File: config.mk
export PLATFORM = ihp-sg13g2
export DESIGN_NAME = instr_fetch
export DESIGN_NICKNAME = d
export VERILOG_FILES = /design/src/rtl/instr_fetch.sv
export SDC_FILE = /design/constraint.sdc
export NUM_CORES = 1
export LEC_CHECK = 0
export BUFFER_PORTS_ARGS = -buffer_cell sg13g2_buf_1
export CORE_AREA = 18 18 224 166
export CTS_CLUSTER_SIZE = 5
export DETAILED_ROUTE_END_ITERATION = 8
export DIE_AREA = 0 0 242 184
export GPL_TIMING_DRIVEN = 0
export MAX_ROUTING_LAYER = Metal4
export PLACE_DENSITY_LB_ADDON = 0.1
export SETUP_SLACK_MARGIN = 0.2
export SKIP_LAST_GASP = 1
export SLEW_MARGIN = 30
export SYNTH_ARGS = -nofsm -noshare
export SYNTH_HDL_FRONTEND = slang
export SYNTH_SLANG_ARGS = --single-unit
export TNS_END_PERCENT = 1
File: constraint.sdc
create_clock -name clk -period 3.8 [get_ports clk]
set_input_delay 0.19 -clock clk [delete_from_list [all_inputs] [get_ports clk]]
set_output_delay 0.19 -clock clk [all_outputs]
set_load 0.005 [all_outputs]
File: src/rtl/instr_fetch.sv
// instr_fetch: fetch stage in front of the single-cycle decode/control unit.
// Holds the PC and issues req/ack reads to instruction memory. Each fetched
// word is presented to decode with a valid/ready handshake. PC redirects
// from the execute side have priority over every ack and accept.
//
// Ports:
//   clk, rst            clock; asynchronous active-high reset
//   imem_req/addr       read request and address (addr is the pc register)
//   imem_ack/rdata      memory completion and data, valid in the same cycle
//   instr/instr_pc      fetched word and its PC
//   instr_valid/ready   handshake with decode
//   redirect/_pc        1-cycle redirect pulse and target (low bits forced 0)
//   misalign_err        sticky flag, set by a misaligned redirect target
//   step                (FETCH_STEP_EN only) debug single-step pulse
//
// Build option: define FETCH_STEP_EN to add the `step` input; then each
// accept that leaves HOLD consumes one step (pending or same-cycle).
module instr_fetch #(
  parameter logic [31:0] RESET_PC = 32'h0000_3000,
  parameter logic [31:0] PC_STEP  = 32'd4
) (
  input  logic        clk,
  input  logic        rst,
  output logic        imem_req,
  output logic [31:0] imem_addr,
  input  logic        imem_ack,
  input  logic [31:0] imem_rdata,
  output logic [31:0] instr,
  output logic [31:0] instr_pc,
  output logic        instr_valid,
  input  logic        instr_ready,
  input  logic        redirect,
  input  logic [31:0] redirect_pc,
`ifdef FETCH_STEP_EN
  input  logic        step,
`endif
  output logic        misalign_err
);

  localparam logic [31:0] NOP = 32'h0000_0013;

  typedef enum logic [1:0] {
    S_IDLE,
    S_REQ,
    S_DRAIN,
    S_HOLD
  } state_t;

  state_t      state_q, state_d;
  logic [31:0] pc_q, pc_d;
  logic [31:0] pend_q, pend_d;
  logic [31:0] instr_q, instr_d;
  logic [31:0] instr_pc_q, instr_pc_d;
  logic        req_q, req_d;
  logic        valid_q, valid_d;
  logic        err_q, err_d;
  logic [31:0] target;
  logic        step_ok;

`ifdef FETCH_STEP_EN
  logic step_pending_q, step_pending_d;
`endif

  assign target = {redirect_pc[31:2], 2'b00};

  always_comb begin
    state_d    = state_q;
    pc_d       = pc_q;
    pend_d     = pend_q;
    instr_d    = instr_q;
    instr_pc_d = instr_pc_q;
    err_d      = err_q | (redirect & (redirect_pc[1:0] != 2'b00));
`ifdef FETCH_STEP_EN
    step_ok        = step_pending_q | step;
    step_pending_d = step_pending_q | step;
`else
    step_ok        = 1'b1;
`endif

    unique case (state_q)
      S_IDLE: state_d = S_REQ;
      S_REQ: begin
        if (imem_ack) begin
          if (redirect) begin
            pc_d = target;
          end else begin
            state_d    = S_HOLD;
            instr_d    = imem_rdata;
            instr_pc_d = pc_q;
          end
        end else if (redirect) begin
          // The issued request cannot be withdrawn: keep the address stable
          // and remember where to go once its ack arrives.
          state_d = S_DRAIN;
          pend_d  = target;
        end
      end
      S_DRAIN: begin
        if (imem_ack) begin
          state_d = S_REQ;
          pc_d    = redirect ? target : pend_q;
        end else if (redirect) begin
          pend_d = target;
        end
      end
      S_HOLD: begin
        if (redirect) begin
          state_d = S_REQ;
          pc_d    = target;
        end else if (instr_ready && step_ok) begin
          state_d = S_REQ;
          pc_d    = pc_q + PC_STEP;
`ifdef FETCH_STEP_EN
          step_pending_d = 1'b0;
`endif
        end
      end
      default: state_d = S_IDLE;
    endcase

    req_d   = (state_d == S_REQ) || (state_d == S_DRAIN);
    valid_d = (state_d == S_HOLD);
  end

  always_ff @(posedge clk or posedge rst) begin
    if (rst) begin
      state_q    <= S_IDLE;
      pc_q       <= RESET_PC;
      pend_q     <= RESET_PC;
      instr_q    <= NOP;
      instr_pc_q <= RESET_PC;
      req_q      <= 1'b0;
      valid_q    <= 1'b0;
      err_q      <= 1'b0;
    end else begin
      state_q    <= state_d;
      pc_q       <= pc_d;
      pend_q     <= pend_d;
      instr_q    <= instr_d;
      instr_pc_q <= instr_pc_d;
      req_q      <= req_d;
      valid_q    <= valid_d;
      err_q      <= err_d;
    end
  end

`ifdef FETCH_STEP_EN
  always_ff @(posedge clk or posedge rst) begin
    if (rst) begin
      step_pending_q <= 1'b0;
    end else begin
      step_pending_q <= step_pending_d;
    end
  end
`endif

  assign imem_req     = req_q;
  assign imem_addr    = pc_q;
  assign instr        = instr_q;
  assign instr_pc     = instr_pc_q;
  assign instr_valid  = valid_q;
  assign misalign_err = err_q;

endmodule

* After elaboration in Yosys (flattened, before gate mapping)
Cells that the tools add are included.
** Word-level totals
- Output and inout bits :: 99
- Word-level logic and storage cells :: 45
- Register bits :: 133
- Input port bits :: 69
** Cells by class
- Mux-type cells :: 14
- Reduce and logical (&&, ||, !) cells :: 8
- Bitwise operators :: 4
- Add/subtract/negate cells :: 1
- Equality and inequality tests :: 10
** Operator list (number)
- $mux 32 :: 6
- $pmux 32 s3 :: 1
- $add 32x3->32 const B :: 1
- $mux 2 :: 6
- $eq 2x2->1 const B :: 4
- $pmux 2 s4 :: 1
- $ne 2x2->1 const B :: 3
- $reduce_and 5->1 :: 1
- $eq 2x1->1 const B :: 2
- $ne 3x3->1 const B :: 1
- $reduce_and 3->1 :: 1
- $reduce_bool 3->1 :: 1
- $logic_not 2->1 :: 1
- $not 1->1 :: 2
- $reduce_and 2->1 :: 1
- $reduce_bool 2->1 :: 1
- $reduce_or 2->1 :: 1
- $and 1x1->1 :: 1
- $logic_or 1x1->1 :: 1
- $or 1x1->1 :: 1

* Depth between registers and ports, before layout
Gate-level depths: netlist of run 1.
- Depth after elaboration :: 5
- Depth in mapped cells :: 8
- Mapped depth without buffers :: 5

* Least setup slack after synthesis of run 1
OpenSTA, ideal clock, no wires.
- Path type :: register to register
- From :: register pc_q[2] (netlist: imem_addr[2])
- To :: register pc_q[30] (netlist: imem_addr[30])
- Stages on the path, launching flop included :: 8
- Data arrival time :: 1.158 ns
- Slack :: 2.520 ns
- Clock period less this slack :: 1.280 ns
- Data required time :: 3.678 ns
- Setup time :: 0.122 ns
- Path buffers :: 2
- Cells stage by stage :: dfrbpq_1 -> buf_16 -> and4_2 -> and4_1 -> buf_8 -> nand4_1 -> or4_1 -> nand4_1
** On the way
- Longest elaborated chain between the ends :: 4
** Ends and longest elaborated chain
- from (decl) :: RTL line 50 : logic [31:0] pc_q, pc_d;
- from (signal assigned) :: RTL line 137 : pc_q <= pc_d;
- $add 32x3->32 :: RTL line 112 : pc_d = pc_q + PC_STEP;
- $mux 32 :: RTL line 110 : end else if (instr_ready && step_ok) begin
- $mux 32 :: RTL line 107 : if (redirect) begin
- $pmux 32 s3 :: RTL line 80 : unique case (state_q)
No other way between the ends. The select of a mux whose other input is x is not followed.
A chain may end at the register's enable or synchronous reset.

* Worst setup path after layout of run 1
- From :: register pc_q[15] (netlist: imem_addr[15])
- To :: register pc_q[18] (netlist: imem_addr[18])
The elaborated chain is that of the path after synthesis.

==> results of run 1 <==
## flip-flops by register name, indices dropped and copies added, names as in the netlist
| register | cells |
|---|---|
| misalign_err | 1 |
| pend_q | 32 |
| instr | 32 |
| imem_addr | 32 |
| state_q | 2 |
| instr_valid | 1 |
| instr_pc | 32 |
| imem_req | 1 |
## area by class of cell
class	count	area (sq um)
fill	1655	14000
sequential	133	6520
multi-input combinational	400	4660
timing repair buffer	257	2180
clock buffer	49	1500
buffer	49	495
inverter	17	92.5
clock inverter	5	27.2
## cells in the mapped netlist
master and count:
inv_1 17, and4_1 5, buf_8 2, nor2b_2 1
dfrbpq_1 133, a21oi_1 13, nand3b_1 2, xor2_1 1
a21o_1 3, a22oi_1 23, o21ai_1 47, nand3_1 17
nor3_2 2, nor2b_1 7, buf_1 14, nor2_1 21
buf_4 2, buf_2 30, nor2_2 1, xnor2_1 3
nand2b_1 22, buf_16 1, or3_1 6, and4_2 1
mux2_1 94, nor4_1 3, and2_1 9, nand4_1 23
nor3_1 12, or2_1 2, nand2_1 56, a221oi_1 11
and3_1 14, or4_1 1
## routing by layer
layer	share of wire	wire length, microns	up-vias
Metal1	-	-	2867
Metal2	0.49	15300	2652
Metal3	0.49	15500	138
Metal4	0.023	740	0
Metal5	0	0	-
## critical path: cells and delay by family, from the launching register on
family	cells	cell delay [ps]
AOI/OAI and AO/OA	2	280
buffers and inverters	2	310
DFF	1	280
and+or+nand+nor	3	730
## per-stage QoR
step	instances	worst slack (ps)	power, mW	area (sq um)	util
3_5_place_dp	819	2090	3.73	13400	0.453
5_1_grt	910	1940	5.73	15500	0.525
3_3_place_gp	765	122	3.69	13000	0.440
2_1_floorplan	599	1130	3.26	11800	-
4_1_cts	899	2070	5.52	15300	0.519
6_report	910	2050	5.50	15500	0.525
## cells by family (layout without fill, tap and decap cells)
| group | count (synthesis) | after routing |
|---|---|---|
| xor+xnor | 4 | 4 |
| compound gates | 97 | 97 |
| buf+inv | 66 | 377 |
| mux | 94 | 94 |
| flops | 133 | 133 |
| simple gates | 205 | 205 |
## final timing paths
| kind | endpoint | startpoint | slack, ps |
|---|---|---|---|
| min in group asynchronous | pend_q[15] | rst | 420 |
| worst max-delay path | imem_addr[18] | imem_addr[15] | 2050 |
| worst max register to register | imem_addr[18] | imem_addr[15] | 2050 |
| max in group asynchronous | instr[22] | rst | 2740 |
| worst min-delay path | instr[29] | imem_rdata[29] | 20 |
| worst min register to register | pend_q[0] | pend_q[0] | 280 |
## report_power, final
group | internal, mW | total (mW) | switching [mW]
clock | 1.25 | 1.77 | 0.521
sequential | 2.56 | 2.79 | 0.235
combinational | 0.490 | 0.936 | 0.446
total | 4.30 | 5.50 | 1.20
==> impl_metrics.csv, run 1 <==
group,metric,value,unit
routing,viasPerCell,6.22,
die,dieArea,44500,sq um
routing,dr.pass1.iters,5,
synthesis,synth_simple_gate_area_frac,0.162,
synthesis,syn_nets,668,
clock_tree,clock_sinks,133,
routing,ant_nets,0,
power_and_ir_drop,p_per_area,355,nW/um^2
placement,globalplace.congestion,0.652,
sta,rsz0062_at_grt,"no",
global_routing,metal4_usage,0,
worst_setup_path,endpoint_kind,"flop",
synthesis,syn_inst,599,
die,die_y,184,microns
min_path,worstHoldPathCells,2,
clock_tree,clk_pin_slew_worst_paths,20,ps
clock_tree,postCtsSetupBuffers,0,
synthesis,yosys.area_share.xor_xnor,0.00493,
global_routing,grt_overflow_total,0,
die,io_pins,168,
sta,drv_fanout,1,
clock_tree,cts_buffers,49,
worst_setup_path,cp_slowest_cell,"nand4_1",
global_routing,antenna_found_initial,0,
worst_setup_path,worst_ep_arrival_time,1980,ps
synthesis,synth_compound_area_frac,0.0843,
worst_setup_path,ff2ff_path_depth,7,
die,die_w,242,microns
global_routing,use_metal2,0.212,
sta,clock.fmax,572,MHz
worst_setup_path,path_cells,"nand2_1 > nor3_2 > buf_2 > buf_1 > nand4_1 > o21ai_1 > a221oi_1",
routing,dr.first_iter.drc_count,204,
routing,wire_per_inst,34.6,microns
synthesis,netlist_area,11800,sq um
sta,relSlewSlack,0.848,
clock_tree,ctsResizeCount,0,
outcome,violations,"max-fanout violations",
synthesis,synth_top_area_share,0.554,
clock_tree,cts_max_level,5,
synthesis,synthMuxAreaShare,0.145,
flow_run,cap_violations,0,
layout,final_nets,976,
sta,drv_slew,0,
min_path,holdCritPathClass,"primary input to flop",
global_routing,grt_busiest_layer,"Metal2",
synthesis,synth_comb_area_leader,"simple AND/OR/NAND/NOR gates",
outcome,status,"finished with violations",
worst_setup_path,slowest_delay,390,ps
global_routing,grt_max_degree,17,
synthesis,synth_area_leader_cell,"dfrbpq_1",
layout,syn_to_final_growth,31.6,%
routing,drt_wl_total,31500,microns
synthesis,yosysSeqAreaShare,0.554,
worst_setup_path,cp.required,4030,ps
sta,period_share,0.460,
clock_tree,cts_hold_buf,26,
placement,io_buffer_count,166,
clock_tree,clk_latency,370,ps
clock_tree,cts_tree,"built",
global_routing,grt_pass1_vias,6149,
worst_setup_path,path_max_fanout,8,
sta,setup_viol,0,
worst_setup_path,startpoint_type,"flop",
sta,min_period,1750,ps
clock_tree,clk_path_buf_depth,3,
global_routing,grt_pass1_wl,46300,microns
sta,fin_setup_tns,0,ps
sta,whs,22.9,ps
clock_tree,root_buffer,"buf_8",
routing,via_count,5657,
sta,tightest_slew,382,ps
placement,place_hpwl,24500,microns
synthesis,synth.area.top_cells,"dfrbpq_1 (55%), mux2_1 (14%), o21ai_1 (3.6%)",
sta,worst_clock_skew,6.32,ps
layout,final_cell_mix,"buf_1 (236), dfrbpq_1 (133), mux2_1 (94), nand2_1 (56), o21ai_1 (47)",
layout,antenna_cells,0,
power_and_ir_drop,p_leak,984,nW
die,initial_core_util,0.399,
layout,drive_gt1_frac,0.0978,
synthesis,yosysWarnings,1,
synthesis,ys_ff_latch,133,
global_routing,use_metal3,0.167,
layout,layout_commonest_cell,"buf_1",
sta,hold_viol,0,
power_and_ir_drop,ir_worst_vdd,0.0293,V
die,num_tap_cells,0,
synthesis,syn_area_per_cell,19.6,sq um
die,core-area,29500,sq um
routing,drcViolationCount,0,
synthesis,synth.distinct_cells,34,
global_routing,gr-usage-all-layers,0.130,
die,rows,38,
worst_setup_path,path_class,"flop to flop",
(Power assumes the default switching activity.)
==> inputs of run 2 (changes only) <==
- clock period: 3.8 -> 1.8 ns (I/O delays scaled with it)
==> impl_metrics.csv, run 2 (same netlist as run 1, synthesis figures left out) <==
group,metric,value,unit
flow_run,cap_violations,0,
layout,multi_input_area,4660,sq um
worst_setup_path,startpoint_type,"flop",
placement,placed_area,13400,sq um
layout,final_nets,1010,
sta,drv_fanout,1,
power_and_ir_drop,p_total,11.7,mW
layout,seq_area,6520,sq um
sta,tightest_slew,344,ps
layout,antenna_cells,0,
die,core-area,29500,sq um
routing,viasPerCell,6.22,
worst_setup_path,path_cells,"buf_16 > and4_2 > buf_8 > buf_1 > nand4_1 > nor3_1 > xnor2_1 > o21ai_1",
layout,syn_to_final_growth,36.0,%
worst_setup_path,endpoint_kind,"flop",
clock_tree,clk_path_buf_depth,3,
routing,dr.first_iter.drc_count,297,
placement,globalplace.congestion,0.635,
die,rows,38,
routing,via_count,5872,
worst_setup_path,path_buf_inv,3,
worst_setup_path,slowest_delay,360,ps
outcome,violations,"max-fanout violations",
layout,post-route-util,0.542,
die,die_y,184,microns
global_routing,grt_pass1_wl,47800,microns
min_path,holdCritPathClass,"primary input to flop",
sta,min_period,1640,ps
routing,drcViolationCount,0,
global_routing,grt_pass1_vias,6376,
sta,fin_setup_tns,0,ps
placement,io_buffer_count,166,
die,die_w,242,microns
power_and_ir_drop,p_leak,963,nW
clock_tree,clock_sinks,133,
worst_setup_path,path_max_fanout,8,
worst_setup_path,critPathTopFamily,"simple AND/OR/NAND/NOR gates",
sta,period_share,0.910,
power_and_ir_drop,p_per_area,728,nW/um^2
power_and_ir_drop,ir_worst_vdd,0.0124,V
layout,n_fill_cell,1627,
placement,post-place-ws,77.3,ps
die,initial_core_util,0.399,
global_routing,gr-usage-all-layers,0.133,
sta,relSlewSlack,0.863,
worst_setup_path,path_class,"flop to flop",
sta,drv_slew,0,
sta,setup_viol,0,
clock_tree,clk_latency,370,ps
layout,drive_gt1_frac,0.103,
layout,final_cell_mix,"buf_1 (234), dfrbpq_1 (133), mux2_1 (94), dlygate4sd3_1 (64), nand2_1 (56)",
worst_setup_path,cp.required,2040,ps
routing,drt_wl_total,32200,microns
die,num_tap_cells,0,
layout,layout_commonest_cell,"buf_1",
global_routing,grt_max_degree,17,
worst_setup_path,worst_ep_arrival_time,1880,ps
clock_tree,cts_buffers,49,
placement,place_hpwl,24800,microns
sta,worst_clock_skew,6.78,ps
clock_tree,clk_pin_slew_worst_paths,30,ps
die,dieArea,44500,sq um
layout,final_cell_area,16000,sq um
sta,hold_viol,0,
global_routing,antenna_found_initial,0,
sta,clock.fmax,611,MHz
routing,dr.pass1.iters,5,
worst_setup_path,cp_slowest_cell,"nand4_1",
routing,ant_nets,0,
clock_tree,root_buffer,"buf_8",
clock_tree,cts_tree,"built",
global_routing,grt_overflow_total,0,
die,io_pins,168,
sta,rsz0062_at_grt,"yes",
routing,wire_per_inst,34.1,microns
outcome,status,"finished with violations",
sta,setup_ws,162,ps
clock_tree,cts_max_level,5,
==> run 2: changes by cell type in the layout (fill, tap and decap cells not counted) <==
cell,previous run,this run
buf_1,236,234
dlygate4sd3_1,35,64
inv_1,22,21
buf_2,30,37
inv_2,0,1
==> run 2: path summary, 6_finish.rpt <==
kind / startpoint / to / slack, ps / cells after the start
setup / recovery: imem_addr[2] / imem_addr[15] / 160 / 8
hold / removal: redirect_pc[24] / imem_addr[24] / 6 / 3
setup reg to reg: imem_addr[2] / imem_addr[15] / 160 / 8
hold reg to reg: pend_q[1] / pend_q[1] / 270 / 1
max in group asynchronous: rst / instr_pc[23] / 840 / 6
min in group asynchronous: rst / instr_pc[22] / 220 / 3
==> run 2: cell type report <==
cell class                      instances  share of cell area
Inverter                               17             0.00590
Sequential cell                       133               0.407
Multi-Input combinational cell        400               0.291
Clock buffer                           49              0.0940
Clock inverter                          5             0.00170
Timing Repair Buffer                  291               0.169
Buffer                                 49              0.0309
==> run 2: report_power, final <==
part / switching (mW) / internal [mW] / total (mW)
logic: 0.957 / 1.07 / 2.03
clock network: 1.09 / 2.64 / 3.73
registers: 0.494 / 5.40 / 5.89
==> run 2: repair_timing <==
action	4_1_cts	5_1_grt
setup buffers	2	1
hold endpoints to repair	85	0
resized for setup	1	6
hold buffers	64	0
pin swaps	0	1
gates cloned	0	0
setup endpoints to repair	37	69
==> run 2: worst reg2reg max path, delay by kind of cell, from the launching register on <==
kind	cells	stage delay (ps)
DFF	1	220
xor gates and xnor gates	1	130
buffers and inverters	3	360
AOI/OAI and AO/OA	1	70
and+or+nand+nor	3	750
==> run 2: metrics by stage <==
step | hold slack [ps] | instances
after floorplan | 162 | 599
after global placement | 221 | 765
after detailed placement | 234 | 823
after CTS | 8.01 | 943
after global routing | 7.21 | 944
final | 5.92 | 944
==> run 2: metal layers <==
layer	GRT usage	share of wire	wire length (microns)
Metal2	0.222	0.50	16000
Metal3	0.168	0.48	15400
Metal4	0	0.022	703
Metal5	-	0	0
==> inputs of run 3 (changes only) <==
- clock period: 1.8 -> 2.1 ns (I/O delays scaled with it)
==> impl_metrics.csv, run 3 (same netlist as run 1, synthesis figures left out) <==
group,metric,value,unit
routing,drt_wl_total,32000,microns
sta,rsz0062_at_grt,"no",
clock_tree,ctsResizeCount,0,
routing,ant_nets,0,
global_routing,antenna_found_initial,0,
placement,io_buffer_count,166,
clock_tree,clk_path_buf_depth,3,
die,core-area,29500,sq um
clock_tree,root_buffer,"buf_8",
clock_tree,cts_buffers,49,
worst_setup_path,slowest_delay,340,ps
die,num_tap_cells,0,
routing,drcViolationCount,0,
layout,drive_gt1_frac,0.0956,
layout,final_cell_mix,"buf_1 (238), dfrbpq_1 (133), mux2_1 (94), dlygate4sd3_1 (64), nand2_1 (56)",
worst_setup_path,path_buf_inv,4,
routing,wl_metal3,15400,microns
layout,post-route-util,0.541,
global_routing,gr-usage-all-layers,0.133,
sta,fin_setup_tns,0,ps
sta,worst_clock_skew,5.43,ps
placement,globalplace.congestion,0.635,
worst_setup_path,worst_ep_arrival_time,1990,ps
sta,period_share,0.838,
layout,antenna_cells,0,
power_and_ir_drop,intPower,7.81,mW
layout,final_nets,1007,
placement,place_hpwl,24800,microns
global_routing,grt_pass1_vias,6376,
die,die_y,184,microns
layout,syn_to_final_growth,35.7,%
die,dieArea,44500,sq um
flow_run,cap_violations,0,
outcome,violations,"max-fanout violations",
worst_setup_path,cp.required,2340,ps
clock_tree,clk_latency,370,ps
routing,wl_metal2,16000,microns
sta,drv_slew,0,
routing,dr.first_iter.drc_count,319,
routing,dr.pass1.iters,4,
die,die_w,242,microns
worst_setup_path,critPathTopFamily,"simple AND/OR/NAND/NOR gates",
die,initial_core_util,0.399,
power_and_ir_drop,pwr-share-seq,0.506,
power_and_ir_drop,p_per_area,625,nW/um^2
min_path,holdCritPathClass,"primary input to flop",
worst_setup_path,path_max_fanout,8,
power_and_ir_drop,combPwrFrac,0.174,
die,rows,38,
worst_setup_path,endpoint_kind,"flop",
worst_setup_path,path_class,"flop to flop",
clock_tree,cts_max_level,5,
clock_tree,clk_pin_slew_worst_paths,30,ps
clock_tree,postCtsSetupBuffers,0,
worst_setup_path,path_cells,"buf_16 > and4_2 > buf_8 > buf_1 > and2_1 > buf_2 > nand4_1 > o21ai_1 > a221oi_1",
layout,final_cell_area,16000,sq um
die,io_pins,168,
sta,clock.fmax,568,MHz
routing,wire_per_inst,34.0,microns
sta,setup_viol,0,
routing,metal4_length,628,microns
worst_setup_path,startpoint_type,"flop",
power_and_ir_drop,p_clk_frac,0.320,
clock_tree,cts_hold_buf,64,
routing,via_count,5804,
layout,layout_commonest_cell,"buf_1",
global_routing,grt_overflow_total,0,
sta,tightest_slew,380,ps
power_and_ir_drop,p_leak,965,nW
power_and_ir_drop,ir_worst_vdd,0.0107,V
clock_tree,clock_sinks,133,
routing,viasPerCell,6.17,
worst_setup_path,cp_slowest_cell,"nand4_1",
global_routing,grt_max_degree,17,
sta,hold_viol,0,
power_and_ir_drop,power.share.switching,0.218,
sta,min_period,1760,ps
sta,drv_fanout,1,
global_routing,grt_pass1_wl,47700,microns
outcome,status,"finished with violations",
sta,relSlewSlack,0.849,
placement,placed_area,13400,sq um
power_and_ir_drop,p_sw,2.17,mW
clock_tree,cts_tree,"built",
[run 3: changes by cell type in the layout (fill, tap and decap cells not counted), sizes merged]
cell	change
buf	-3
[run 3: per-layer routing]
metal   GRT usage  part of all wire  vias to the layer above
Metal1          -                 -                     2942
Metal2      0.222              0.50                     2754
Metal3      0.167              0.48                      108
Metal4          0             0.020                        0
Metal5          -                 0                        -
[run 3: stage by stage]
step / total power [mW] / instances / setup WS, ps / hold WS, ps
floorplan: 5.89 / 599 / 625 / 177
global placement: 6.65 / 765 / 32.6 / 236
detailed placement: 6.75 / 823 / 377 / 249
CTS: 10.0 / 941 / 375 / 23.0
global route: 10.4 / 941 / 232 / 54.5
finish: 9.98 / 941 / 341 / 34.0
[run 3: area by class of cell]
cell class              count  area [sq um]
repair buffers            288          2670
inverters                  17          94.3
multi-input cells         400          4660
fillers                  1630         13500
flip-flops and latches    133          6520
clock inverters             5          27.2
plain buffers              49           495
clock buffers              49          1500
[run 3: worst reg2reg max path, stage by stage, from the launching register on]
cell and delay (ps):
dfrbpq_1 220, buf_16 100, and4_2 200, buf_8 90
buf_1 160, and2_1 130, buf_2 120, nand4_1 340
o21ai_1 170, a221oi_1 100
[run 3: power by group through the flow]
stage	combinational, mW	sequential [mW]	clock [mW]
CTS	1.76	5.05	3.23
detailed placement	1.68	5.07	0
global route	1.92	5.13	3.36
global placement	1.59	5.06	0
finish	1.73	5.05	3.19
floorplan	0.921	4.97	0
[run 3: worst paths after layout]
kind | start | endpoint | slack, ps | cells after the start
worst max register to register | imem_addr[2] | imem_addr[18] | 340 | 9
worst min register to register | pend_q[1] | pend_q[1] | 270 | 1
worst max-delay path | imem_addr[2] | imem_addr[18] | 340 | 9
max in group asynchronous | rst | instr_pc[23] | 1120 | 6
worst min-delay path | imem_ack | state_q[0] | 30 | 3
min in group asynchronous | rst | instr_pc[22] | 230 | 3
